File: config.mk
export PLATFORM = ihp-sg13g2
export DESIGN_NAME = hazard_scoreboard
export DESIGN_NICKNAME = d
export VERILOG_FILES = /design/src/rtl/hazard_scoreboard_pkg.sv /design/src/rtl/hazard_scoreboard_entry.sv /design/src/rtl/hazard_scoreboard.sv
export SDC_FILE = /design/constraint.sdc
export NUM_CORES = 1
export LEC_CHECK = 0
export ABC_AREA = 1
export BUFFER_PORTS_ARGS = -buffer_cell sg13g2_buf_2
export CAP_MARGIN = 40
export CORE_ASPECT_RATIO = 1.1
export CORE_UTILIZATION = 35
export CTS_CLUSTER_SIZE = 8
export DETAILED_ROUTE_END_ITERATION = 10
export SETUP_SLACK_MARGIN = 0.15
export SLEW_MARGIN = 10
export SYNTH_ARGS = -nofsm -noshare
export SYNTH_HDL_FRONTEND = slang
export SYNTH_SLANG_ARGS = --single-unit
File: constraint.sdc
create_clock -name clk -period 1.15 [get_ports clk]
set_input_delay 0.115 -clock clk [delete_from_list [all_inputs] [get_ports clk]]
set_output_delay 0.115 -clock clk [all_outputs]
set_load 0.01 [all_outputs]
File: src/rtl/hazard_scoreboard_pkg.sv
// -----------------------------------------------------------------------------
// hazard_scoreboard_pkg
// Shared constants for the Tuse/Tnew hazard controller of the 5-stage MIPS
// pipeline: GRF address / timing widths, the "operand not used" Tuse code,
// the forward-mux select encoding and the Tnew values of the instruction
// classes.
// -----------------------------------------------------------------------------
package hazard_scoreboard_pkg;

    // GRF address width (32 registers, $0 hard-wired to zero)
    localparam int GRF_AW   = 5;
    // Tuse / Tnew field width
    localparam int TIMING_W = 2;

    // Tuse code meaning "this source operand is never read"
    localparam logic [1:0] TUSE_NONE = 2'b11;

    // Forward-mux selects shared by the D-stage and E-stage operand muxes
    typedef enum logic [1:0] {
        FWD_GRF = 2'd0,
        FWD_E   = 2'd1,
        FWD_M   = 2'd2,
        FWD_W   = 2'd3
    } fwd_sel_e;

    // Cycles after entering E until the result exists
    typedef enum logic [1:0] {
        TNEW_PC8  = 2'd0,
        TNEW_ALU  = 2'd1,
        TNEW_LOAD = 2'd2
    } tnew_e;

endpackage

File: src/rtl/hazard_scoreboard_entry.sv
// -----------------------------------------------------------------------------
// hazard_entry
// One pipeline-stage record of an in-flight GRF write {we, a3, tnew}.
// Instanced three times (E, M, W) by hazard_scoreboard.
//
// Ports
//   clk       in   pipeline clock
//   reset     in   synchronous active-high clear
//   bubble_i  in   load an empty record instead of the incoming one
//   we_i      in   incoming write enable
//   a3_i      in   incoming destination register
//   tnew_i    in   incoming Tnew (as held by the previous stage)
//   we_o      out  registered write enable
//   a3_o      out  registered destination register
//   tnew_o    out  registered Tnew
//
// DECREMENT selects whether Tnew counts down by one on the way in (M and W
// stages) or is taken as-is (E stage, fed straight from decode).
// -----------------------------------------------------------------------------
module hazard_entry
    import hazard_scoreboard_pkg::*;
#(
    parameter int AW        = GRF_AW,
    parameter int TW        = TIMING_W,
    parameter bit DECREMENT = 1'b0
) (
    input  logic          clk,
    input  logic          reset,
    input  logic          bubble_i,
    input  logic          we_i,
    input  logic [AW-1:0] a3_i,
    input  logic [TW-1:0] tnew_i,
    output logic          we_o,
    output logic [AW-1:0] a3_o,
    output logic [TW-1:0] tnew_o
);

    logic          we_q,   we_d;
    logic [AW-1:0] a3_q,   a3_d;
    logic [TW-1:0] tnew_q, tnew_d;

    // Next record: pass-through, with a saturating count-down of Tnew when
    // this stage is downstream of E; a bubble overrides everything.
    always_comb begin
        we_d   = we_i;
        a3_d   = a3_i;
        tnew_d = tnew_i;
        if (DECREMENT && (tnew_i != '0)) begin
            tnew_d = tnew_i - TW'(1);
        end
        if (bubble_i) begin
            we_d   = 1'b0;
            a3_d   = '0;
            tnew_d = '0;
        end
    end

    // Stage register with synchronous clear
    always_ff @(posedge clk) begin
        if (reset) begin
            we_q   <= 1'b0;
            a3_q   <= '0;
            tnew_q <= '0;
        end else begin
            we_q   <= we_d;
            a3_q   <= a3_d;
            tnew_q <= tnew_d;
        end
    end

    assign we_o   = we_q;
    assign a3_o   = a3_q;
    assign tnew_o = tnew_q;

endmodule

File: src/rtl/hazard_scoreboard.sv
// -----------------------------------------------------------------------------
// hazard_scoreboard
// Tuse/Tnew hazard controller for the 5-stage MIPS pipeline. Tracks the GRF
// writes in flight in E/M/W, stalls the D stage when a source operand cannot
// be forwarded in time, and drives the forward-mux selects for the D-stage
// rs/rt operands and the E-stage ALU operands. All outputs are combinational
// functions of the tracked state and the current D-stage fields.
//
// Ports
//   clk        in   pipeline clock
//   reset      in   synchronous active-high; clears every tracked entry
//   d_rs       in   D-stage rs field
//   d_rt       in   D-stage rt field
//   d_tuse_rs  in   cycles until D instr needs rs (0=D,1=E,2=M,3=unused)
//   d_tuse_rt  in   same for rt
//   d_we       in   D instr writes the GRF
//   d_a3       in   D instr destination register
//   d_tnew     in   cycles after entering E until the result is ready
//   stall      out  freeze PC/F/D and insert a bubble into E
//   fwd_d_rs   out  D rs mux: 0 GRF, 1 E, 2 M, 3 W
//   fwd_d_rt   out  D rt mux, same encoding
//   fwd_e_rs   out  E rs mux: 0 carried value, 2 M, 3 W
//   fwd_e_rt   out  E rt mux, same encoding
// -----------------------------------------------------------------------------
module hazard_scoreboard
    import hazard_scoreboard_pkg::*;
#(
    parameter int AW = GRF_AW,
    parameter int TW = TIMING_W
) (
    input  logic          clk,
    input  logic          reset,
    input  logic [AW-1:0] d_rs,
    input  logic [AW-1:0] d_rt,
    input  logic [TW-1:0] d_tuse_rs,
    input  logic [TW-1:0] d_tuse_rt,
    input  logic          d_we,
    input  logic [AW-1:0] d_a3,
    input  logic [TW-1:0] d_tnew,
    output logic          stall,
    output logic [1:0]    fwd_d_rs,
    output logic [1:0]    fwd_d_rt,
    output logic [1:0]    fwd_e_rs,
    output logic [1:0]    fwd_e_rt
);

    // -------------------------------------------------------------------------
    // Tracked stage records
    // -------------------------------------------------------------------------
    logic          eWe,   mWe,   wWe;
    logic [AW-1:0] eA3,   mA3,   wA3;
    logic [TW-1:0] eTnew, mTnew, wTnew;

    // Source registers of the instruction sitting in E, for E-stage forwarding
    logic [AW-1:0] eRs_q, eRs_d;
    logic [AW-1:0] eRt_q, eRt_d;

    // E takes the decoded instruction straight from D, or a bubble on stall
    hazard_entry #(.AW(AW), .TW(TW), .DECREMENT(1'b0)) uEntryE (
        .clk      (clk),
        .reset    (reset),
        .bubble_i (stall),
        .we_i     (d_we),
        .a3_i     (d_a3),
        .tnew_i   (d_tnew),
        .we_o     (eWe),
        .a3_o     (eA3),
        .tnew_o   (eTnew)
    );

    // M receives E one cycle older, so its Tnew is one less
    hazard_entry #(.AW(AW), .TW(TW), .DECREMENT(1'b1)) uEntryM (
        .clk      (clk),
        .reset    (reset),
        .bubble_i (1'b0),
        .we_i     (eWe),
        .a3_i     (eA3),
        .tnew_i   (eTnew),
        .we_o     (mWe),
        .a3_o     (mA3),
        .tnew_o   (mTnew)
    );

    // W also counts down; the longest producer (load) reaches zero here, so
    // every W record is ready by construction
    hazard_entry #(.AW(AW), .TW(TW), .DECREMENT(1'b1)) uEntryW (
        .clk      (clk),
        .reset    (reset),
        .bubble_i (1'b0),
        .we_i     (mWe),
        .a3_i     (mA3),
        .tnew_i   (mTnew),
        .we_o     (wWe),
        .a3_o     (wA3),
        .tnew_o   (wTnew)
    );

    // E-stage source fields follow the same bubble rule as the E record
    always_comb begin
        eRs_d = d_rs;
        eRt_d = d_rt;
        if (stall) begin
            eRs_d = '0;
            eRt_d = '0;
        end
    end

    always_ff @(posedge clk) begin
        if (reset) begin
            eRs_q <= '0;
            eRt_q <= '0;
        end else begin
            eRs_q <= eRs_d;
            eRt_q <= eRt_d;
        end
    end

    // -------------------------------------------------------------------------
    // Match / priority helpers
    // -------------------------------------------------------------------------

    // A record supplies register r only if it writes, targets r, and r is not
    // the hard-wired $0
    function automatic logic hits(input logic we, input logic [AW-1:0] a3,
                                  input logic [AW-1:0] r);
        return we && (a3 == r) && (r != '0);
    endfunction

    // Only the youngest matching producer in E/M decides; W is always ready
    function automatic logic needStall(input logic hitE, input logic hitM,
                                       input logic [TW-1:0] tE,
                                       input logic [TW-1:0] tM,
                                       input logic [TW-1:0] tuse);
        if (tuse == TW'(TUSE_NONE)) return 1'b0;
        if (hitE)                   return tE > tuse;
        if (hitM)                   return tM > tuse;
        return 1'b0;
    endfunction

    // The youngest match wins even when it is not ready yet; an older ready
    // copy would carry a stale value
    function automatic logic [1:0] pickFwdD(input logic hitE, input logic hitM,
                                            input logic hitW,
                                            input logic [TW-1:0] tE,
                                            input logic [TW-1:0] tM,
                                            input logic [TW-1:0] tW);
        if (hitE) return (tE == '0) ? FWD_E : FWD_GRF;
        if (hitM) return (tM == '0) ? FWD_M : FWD_GRF;
        if (hitW) return (tW == '0) ? FWD_W : FWD_GRF;
        return FWD_GRF;
    endfunction

    function automatic logic [1:0] pickFwdE(input logic hitM, input logic hitW);
        if (hitM) return FWD_M;
        if (hitW) return FWD_W;
        return FWD_GRF;
    endfunction

    // -------------------------------------------------------------------------
    // Per-operand match vectors
    // -------------------------------------------------------------------------
    logic hitErs, hitMrs, hitWrs;
    logic hitErt, hitMrt, hitWrt;
    logic hitMeRs, hitWeRs, hitMeRt, hitWeRt;

    assign hitErs  = hits(eWe, eA3, d_rs);
    assign hitMrs  = hits(mWe, mA3, d_rs);
    assign hitWrs  = hits(wWe, wA3, d_rs);
    assign hitErt  = hits(eWe, eA3, d_rt);
    assign hitMrt  = hits(mWe, mA3, d_rt);
    assign hitWrt  = hits(wWe, wA3, d_rt);
    assign hitMeRs = hits(mWe, mA3, eRs_q);
    assign hitWeRs = hits(wWe, wA3, eRs_q);
    assign hitMeRt = hits(mWe, mA3, eRt_q);
    assign hitWeRt = hits(wWe, wA3, eRt_q);

    // -------------------------------------------------------------------------
    // Outputs: rs and rt evaluated independently, so rs==rt gives equal selects
    // -------------------------------------------------------------------------
    assign stall = needStall(hitErs, hitMrs, eTnew, mTnew, d_tuse_rs)
                 | needStall(hitErt, hitMrt, eTnew, mTnew, d_tuse_rt);

    assign fwd_d_rs = pickFwdD(hitErs, hitMrs, hitWrs, eTnew, mTnew, wTnew);
    assign fwd_d_rt = pickFwdD(hitErt, hitMrt, hitWrt, eTnew, mTnew, wTnew);

    assign fwd_e_rs = pickFwdE(hitMeRs, hitWeRs);
    assign fwd_e_rt = pickFwdE(hitMeRt, hitWeRt);

endmodule

==> results.toml, run 1 <==
[cells_and_area]
final_cell_mix = "37 x buf_2, 35 x nor2_1, 34 x nand2_1, 34 x inv_1, 34 x tiehi"
area_delta_synth_final_pct = 32.6
fill_cells = 657
fin_nets = 414
n_antenna_cell = 0
drive_gt1_share_pct = 28.9
final_util_pct = 48.2
final_common_cell = "buf_2"

[worst_setup_path]
cp-start-kind = "flop"
path_max_fanout = 4
critPathCaptureType = "output port"
r2r_cells = 11
worstSetupPathType = "reg2out"
arrival_ns = 1.18
reg2reg_to = "eRs_q[0]"
timing.reg2reg.setup_slack_ns = -0.07
rr_startpoint = "uEntryM.a3_o[2]"
required_ns = 1.03

[yosys]
postSynthAreaPerCell_um2 = 14.1
seq_area_frac_synth_pct = 43.6
yosysWarnings = 1
synth_cells = 272
synth_seq_cells = 34
synth_cell_types = 27
synth_area_um2 = 3820

[global_routing]
grt.total_usage_pct = 5.99
grt_start_max_net_pins = 9
antenna_found_initial = 0
grt_pass1_wl_mm = 12.8
first_global_vias = 2057
grt.overflow.total = 0

[hold_path]
hold_path_depth = 2
hold_path_end = "uEntryE.a3_o[4]"
min_from = "d_a3[4]"
hold_path_class = "in2reg"

[detailed_routing]
post_drt_via_cell_ratio = 5.09
routed-via-count = 2010
drt_first_pass_iters = 4
drc = 0
drt.antenna.violating_nets = 0
wirelength_mm = 8.11
first_iter_violations = 140
wl_per_cell_um = 20.5

[power]
p_per_area_nw_per_um2 = 510
p_leak_nw = 362
ir_drop_mv = 7.66

[timing]
hold_viol_final = 0
tightest_slew_ns = 0.240
drv_fanout = 0
rsz0062_at_grt = "yes"
fin_skew_ns = 0.00492
slew_violations = 0
slew_headroom_pct = 90.4
finalCritPeriodShare_pct = 113
fin_crit_ns = 1.30
clock.fmax_ghz = 0.771
setup_ws_ns = -0.147
setup_violations = 27

[floorplanning]
dieHeight_um = 145
ios = 33
num_rows = 28
die_area_um2 = 19500
dieWidth_um = 135
taps = 0
core_area_um2 = 10500
initial_core_util_pct = 36.4

[clock_network]
insertion_delay_ns = 0.22
root_buffer = "buf_4"
cts_buffers = 9
cts_buffer_depth = 2
cts_tree = "built"
path_clk_slew_ns = 0.04
ctsHtreeMaxLevel = 3
clock-sinks = 34

[outcome]
failed_checks = "negative setup slack"
run_status = "finished, violations left"

[place]
gp_congestion = 0.472
dp_hpwl_mm = 6.48
dp_slack_ns = -0.0767
port_buffers = 32

[run]
cap_violations = 0
-- stage by stage --
stage	hold slack, ns	setup TNS [ns]	cell area, um2	total power [mW]	std cells
floorplan	0.204	0	4070	1.86	305
finish	0.0460	-2.23	5070	2.58	395
global placement	0.259	-0.879	4590	1.95	373
global route	0.0165	-5.04	5070	2.69	395
CTS	0.0343	-1.84	4920	2.58	391
detailed placement	0.262	-0.812	4590	1.95	373
-- layer usage --
layer   vias up  routed length [um]  global-route usage, %
Metal2      855                4770                   16.3
Metal5        -                   0                      0
Metal3       49                3040                   8.47
Metal1     1106                   -                      -
Metal4        0                 297                      0
-- cells by family after synthesis --
kind of cell,synth area share (%)
DFF,43.6
other,0.190
AOI/OAI and AO/OA,7.67
buffers and inverters,7.83
and+or+nand+nor,32.8
xor gates and xnor gates,7.97
-- worst max-delay path: stages (launching register included) --
cell	delay, ns
dfrbpq_2	0.22
buf_8	0.09
xor2_1	0.10
nor4_1	0.18
nand4_1	0.19
nor2_1	0.09
buf_2	0.10
-- cell type report --
class / instances / area (um2) / area share [%]
clock buffers: 10 / 138 / 2.72
clock inverters: 6 / 32.7 / 0.644
inverters: 38 / 240 / 4.72
multi-input cells: 195 / 1940 / 38.3
flip-flops and latches: 34 / 1690 / 33.3
tie cells: 34 / 247 / 4.87
repair buffers: 78 / 784 / 15.5
-- flip-flops by register name, indices dropped and copies added, names as in the netlist --
register,cells
eRs_q,5
eRt_q,5
uEntryE.a3_o,5
uEntryM.a3_o,5
uEntryW.a3_o,5
uEntryE.tnew_o,2
uEntryM.tnew_o,2
uEntryW.tnew_o,2
uEntryE.we_o,1
uEntryM.we_o,1
uEntryW.we_o,1
-- where the power goes --
| part | switching (mW) | internal [mW] |
|---|---|---|
| combinational | 0.152 | 0.143 |
| sequential | 0.0315 | 1.65 |
| clock | 0.293 | 0.312 |
| total | 0.476 | 2.11 |
-- cell usage after synthesis --
cell      instances  area share, %
buf_16            1            1.2
and3_1            1           0.33
buf_1             2           0.38
nor3_1            4           0.95
nand3_1          12            2.8
a22oi_1          12            3.4
or2_1             1           0.24
nor2b_1          11            2.6
nor2_1           38            7.2
dfrbpq_1         34             44
buf_8             1           0.62
inv_2             2           0.38
nor4_1            6            1.7
nand2_2           2           0.57
nand4_1           6            1.7
inv_1            35            5.0
xor2_1            8            3.0
tiehi             1           0.19
inv_4             1           0.28
nand3b_1          1           0.33
a21oi_1           7            1.7
xnor2_1          13            4.9
nand2b_1          6            1.4
nor2b_2          11            3.7
nor2_2            7            2.0
nand2_1          38            7.2
o21ai_1          11            2.6
-- what timing repair did --
action	4_1_cts	5_1_grt
pin swaps	9	12
setup buffers	2	4
resized for setup	35	19
hold buffers	0	0
setup endpoints to repair	27	27
hold endpoints to repair	0	0
-- how the worst max path moves through the flow --
stage	startpoint	to	slack, ns	cells after the start
2_1_floorplan	uEntryE.a3_o[0]	eRs_q[2]	0.09	10
3_3_place_gp	d_rs[1]	eRs_q[1]	-0.06	11
3_5_place_dp	d_rs[1]	eRs_q[1]	-0.08	11
4_1_cts	uEntryM.a3_o[2]	fwd_d_rt[1]	-0.15	9
5_1_grt	uEntryW.a3_o[3]	fwd_e_rs[0]	-0.27	6
6_report	uEntryW.a3_o[3]	fwd_e_rs[0]	-0.15	6
Power figures use the tool's default switching activity.
==> inputs of run 2 (changes only) <==
CORE_ASPECT_RATIO = 1.75   (was 1.1)
==> run 2 against run 1 <==
Effect of this change:
- the flow still finishes with violations (negative setup slack)
- wire length rose by 9.0%
- clock skew about the same
- cell count is 7.3% higher
- core utilization rose by 1.4 points
- final area is 4.9% higher
- global-route usage increased by 0.67 points
- setup slack worse by 0.038 ns
- flip-flop and latch count is the same
- register-to-register slack got worse by 0.02 ns
- critical endpoint is now fwd_d_rs[0]
==> results.toml, run 2 (synthesized netlist as in run 1, its figures left out) <==
[outcome]
run_status = "finished, violations left"
failed_checks = "negative setup slack"

[clock_network]
cts_buffer_depth = 2
ctsHtreeMaxLevel = 3
root_buffer = "buf_4"
clock-sinks = 34
cts_tree = "built"
insertion_delay_ns = 0.22
cts_buffers = 9
path_clk_slew_ns = 0.04

[timing]
hold_viol_final = 0
rsz0062_at_grt = "yes"
tightest_slew_ns = 0.244
fin_crit_ns = 1.34
finalCritPeriodShare_pct = 116
clock.fmax_ghz = 0.749
setup_violations = 27
fin_skew_ns = 0.00497
slew_headroom_pct = 90.3
drv_fanout = 0
slew_violations = 0
setup_ws_ns = -0.185

[worst_setup_path]
r2r_cells = 12
timing.reg2reg.setup_slack_ns = -0.09
reg2reg_to = "eRt_q[2]"
worstSetupPathType = "reg2out"
critPathCaptureType = "output port"
cp-start-kind = "flop"
required_ns = 1.03
arrival_ns = 1.22
path_max_fanout = 3
rr_startpoint = "uEntryE.a3_o[1]"

[floorplanning]
num_rows = 36
taps = 0
initial_core_util_pct = 35.7
dieHeight_um = 173
ios = 33
dieWidth_um = 114
core_area_um2 = 10700
die_area_um2 = 19800

[global_routing]
grt_start_max_net_pins = 9
first_global_vias = 2140
antenna_found_initial = 0
grt_pass1_wl_mm = 14.3
grt.overflow.total = 0
grt.total_usage_pct = 6.66

[detailed_routing]
metal2_length_mm = 5.75
drc = 0
first_iter_violations = 171
drt_first_pass_iters = 4
post_drt_via_cell_ratio = 4.97
wirelength_mm = 8.84
routed-via-count = 2106
wl_metal4_um = 654
drt.antenna.violating_nets = 0
wl_per_cell_um = 20.8
route.metal3.wl_mm = 2.43

[power]
p_per_area_nw_per_um2 = 491
ir_drop_mv = 4.26
p_leak_nw = 361

[hold_path]
min_from = "d_we"
hold_path_depth = 2
hold_path_end = "uEntryE.we_o"
hold_path_class = "in2reg"

[place]
placedCellCount = 401
dp_hpwl_mm = 7.24
post_dp_cell_area_um2 = 4820
port_buffers = 32
dp_slack_ns = -0.109
gp_congestion = 0.474

[cells_and_area]
area_delta_synth_final_pct = 39.0
final_common_cell = "buf_1"
final_cells = 424
final_cell_mix = "55 x buf_1, 43 x buf_2, 37 x inv_1"
fin_nets = 444
drive_gt1_share_pct = 27.4
fill_cells = 663
n_antenna_cell = 0
fin_area_um2 = 5320

[run]
cap_violations = 0
-- run 2: cell count changes in the layout (fill, tap and decap cells not counted), sizes merged --
cell / delta
buf: +29
-- run 2: metal layers --
| metal | up-vias | share of wire [%] | track usage [%] |
|---|---|---|---|
| Metal5 | - | 0 | 0 |
| Metal4 | 0 | 7.4 | 0 |
| Metal3 | 77 | 28 | 7.51 |
| Metal2 | 864 | 65 | 20.3 |
| Metal1 | 1165 | - | - |
-- run 2: worst max path at each step --
stage | start | endpoint | slack [ns]
after floorplan | uEntryE.a3_o[0] | eRs_q[2] | 0.09
after global placement | d_rs[2] | fwd_d_rs[0] | -0.09
after detailed placement | uEntryE.a3_o[0] | eRs_q[1] | -0.11
after CTS | uEntryW.a3_o[4] | fwd_d_rs[0] | -0.21
after global routing | uEntryW.a3_o[4] | fwd_d_rs[0] | -0.32
final | uEntryW.a3_o[4] | fwd_d_rs[0] | -0.19
-- run 2: cell type report --
type	instances	area [um2]	area share (%)
timing repair buffer	108	1060	19.9
clock inverter	6	32.7	0.614
sequential	34	1690	31.8
multi-input combinational	195	1930	36.3
tie	34	247	4.64
inverter	38	227	4.26
clock buffer	9	131	2.46
-- run 2: repair_timing --
action,in CTS,in global routing
gates resized for setup,37,15
hold buffers,0,0
setup buffers,7,1
setup endpoints to repair,27,27
pin swaps,15,9
-- run 2: critical path, stage by stage (launching register included) --
cell      delay (ns)
dfrbpq_2        0.20
buf_8           0.08
a22oi_1         0.08
nand2b_1        0.09
nor4_2          0.15
buf_2           0.12
nand3_1         0.10
o21ai_1         0.07
buf_2           0.11
-- run 2: report_power, final --
group	total, mW	switching (mW)	internal (mW)
Sequential	1.68	0.0307	1.65
Combinational	0.326	0.162	0.164
Clock	0.599	0.297	0.302
Total	2.61	0.489	2.12
-- run 2: per-stage QoR --
stage	power, mW	util (%)	hold slack (ns)	TNS (ns)
finish	2.61	49.6	0.0449	-2.60
global route	2.72	49.6	0.0162	-5.46
CTS	2.61	48.9	0.0329	-2.62
detailed placement	1.98	45.0	0.272	-1.77
global placement	1.97	45.0	0.263	-1.08
floorplan	1.86	-	0.204	0
==> inputs of run 3 (changes only) <==
--- a/config.mk
+++ b/config.mk
@@ -13,6 +13,7 @@
 export CTS_CLUSTER_SIZE = 8
 export DETAILED_ROUTE_END_ITERATION = 10
+export REMOVE_ABC_BUFFERS = 1
 export SETUP_SLACK_MARGIN = 0.15
-export SLEW_MARGIN = 10
+export SLEW_MARGIN = 20
 export SYNTH_ARGS = -nofsm -noshare
 export SYNTH_HDL_FRONTEND = slang
==> constraint.sdc (replaced) <==
create_clock -name clk -period 1.15 [get_ports clk]
set_input_delay 0.115 -clock clk [delete_from_list [all_inputs] [get_ports clk]]
set_output_delay 0.115 -clock clk [all_outputs]
set_load 0.005 [all_outputs]
==> run 3 against run 2 <==
Effect of this change:
- the flow still finishes with violations (negative setup slack)
- hold slack lost 0.0058 ns
- critical path depth shrank 1
- sequential share of layout area is essentially flat
- setup slack gained 0.069 ns
- combinational power grew 2%
- clock skew grew 0.0021 ns
- die area is the same
- total power grew 0.38%
- core utilization is essentially flat
- sequential power is essentially flat
==> results.toml, run 3 (synthesized netlist as in run 1, its figures left out) <==
[clock_network]
clock-sinks = 34
cts_tree = "built"
cts_buffer_depth = 2
root_buffer = "buf_4"
cts_buffers = 9
ctsHoldBuffers = 0
insertion_delay_ns = 0.23
ctsHtreeMaxLevel = 3
path_clk_slew_ns = 0.04

[floorplanning]
initial_core_util_pct = 35.7
dieHeight_um = 173
die_area_um2 = 19800
dieWidth_um = 114
num_rows = 36
core_area_um2 = 10700
taps = 0
ios = 33

[cells_and_area]
final_cell_mix = "43 x buf_2, 39 x buf_1, 35 x nand2_1, 35 x nor2_1, 34 x tiehi"
drive_gt1_share_pct = 30.8
final_util_pct = 49.7
area_delta_synth_final_pct = 39.1
n_antenna_cell = 0
fin_nets = 432
final_common_cell = "buf_2"

[global_routing]
grt_pass1_wl_mm = 13.5
first_global_vias = 2039
grt_start_max_net_pins = 9
grt.overflow.total = 0
antenna_found_initial = 0
grt.total_usage_pct = 6.47

[detailed_routing]
first_iter_violations = 170
drt_first_pass_iters = 4
drc = 0
post_drt_via_cell_ratio = 5.21
route.metal3.wl_mm = 2.46
wirelength_mm = 8.79
drt.antenna.violating_nets = 0
metal2_length_mm = 5.55
routed-via-count = 2147
wl_per_cell_um = 21.3
wl_metal4_um = 759

[place]
gp_congestion = 0.484
dp_hpwl_mm = 7.12
port_buffers = 32

[timing]
fin_crit_ns = 1.27
rsz0062_at_grt = "yes"
setup_ws_ns = -0.116
fin_skew_ns = 0.00711
drv_fanout = 0
tightest_slew_ns = 0.233
final.setup.tns_ns = -2.56
finalCritPeriodShare_pct = 110
clock.fmax_ghz = 0.790
setup_violations = 27
slew_violations = 0
hold_viol_final = 0
slew_headroom_pct = 90.7

[outcome]
run_status = "finished, violations left"
failed_checks = "negative setup slack"

[power]
p_per_area_nw_per_um2 = 492
p_leak_nw = 359
ir_drop_mv = 5.89

[hold_path]
hold_path_class = "in2reg"

[worst_setup_path]
critPathCaptureType = "output port"
critical-path-top-delay-family = "simple AND/OR/NAND/NOR gates"
critical_path.most_common_cell = "buf_2"
cp-start-kind = "flop"
arrival_ns = 1.15
cp_cell_sequence = "xnor2_1 > nand4_1 > nor4_1 > buf_2 > nand3b_1 > nand2_1 > buf_2"
path_max_fanout = 3
cp.buffers_inverters = 2
slowest_stage = "dfrbpq_2"
worstSetupPathType = "reg2out"
required_ns = 1.03
cpPeakStageDelay_ns = 0.22

[run]
cap_violations = 0
run 3: cell types whose count changed in the layout (fill, tap and decap cells not counted), moves of 2 or more:
cell   change
inv_4      +2
buf_1     -16
buf_8      +4
inv_2      +2
inv_1      -4
run 3: repair_timing:
action | in CTS | in global routing
pin swaps | 11 | 17
gates resized for setup | 45 | 26
cloned | 0 | 0
endpoints found under the setup margin | 27 | 27
setup buffers | 7 | 3
run 3: metrics by stage:
step,cells,power (mW),area (um2),setup WS (ns),hold slack [ns]
after floorplan,301,1.84,3980,-0.260,0.168
after global placement,387,1.96,4700,-0.107,0.266
after detailed placement,387,1.97,4700,-0.131,0.269
after CTS,409,2.60,5150,-0.142,0.0294
after global routing,412,2.72,5320,-0.251,0.00932
final,412,2.62,5320,-0.116,0.0391
run 3: worst paths after layout:
path	startpoint	to	slack, ns	cells past startpoint
max	uEntryW.a3_o[2]	fwd_d_rt[0]	-0.12	7
min	reset	uEntryM.we_o	0.04	2
max reg2reg	uEntryE.a3_o[2]	eRt_q[4]	-0.11	12
min reg2reg	uEntryE.tnew_o[0]	uEntryM.tnew_o[0]	0.28	1
run 3: metal layers:
layer   global-route usage, %  share of wire (%)
Metal5                      0               0.22
Metal4                  0.637                8.6
Metal3                   6.74                 28
Metal2                   19.7                 63
run 3: final cells by class:
type | instances | area [um2]
fillers | 677 | 5390
clock buffers | 9 | 131
repair buffers | 96 | 1040
inverters | 38 | 241
flip-flops and latches | 34 | 1690
tie cells | 34 | 247
clock inverters | 6 | 32.7
multi-input cells | 195 | 1940
run 3: worst reg2reg max path, stage delays in order, from the launching register on:
cell      delay (ns)
dfrbpq_2        0.20
buf_8           0.08
nand2_1         0.04
nand3_1         0.09
nor2_2          0.09
nand2_2         0.07
nor2b_2         0.09
nor2_2          0.06
buf_1           0.07
nand3_1         0.10
buf_8           0.12
buf_16          0.08
nor2b_1         0.05
run 3: power by group:
group	switching [mW]	internal, mW	total [mW]
Clock	0.299	0.302	0.601
Sequential	0.0304	1.65	1.68
Combinational	0.164	0.170	0.334
Total	0.493	2.13	2.62
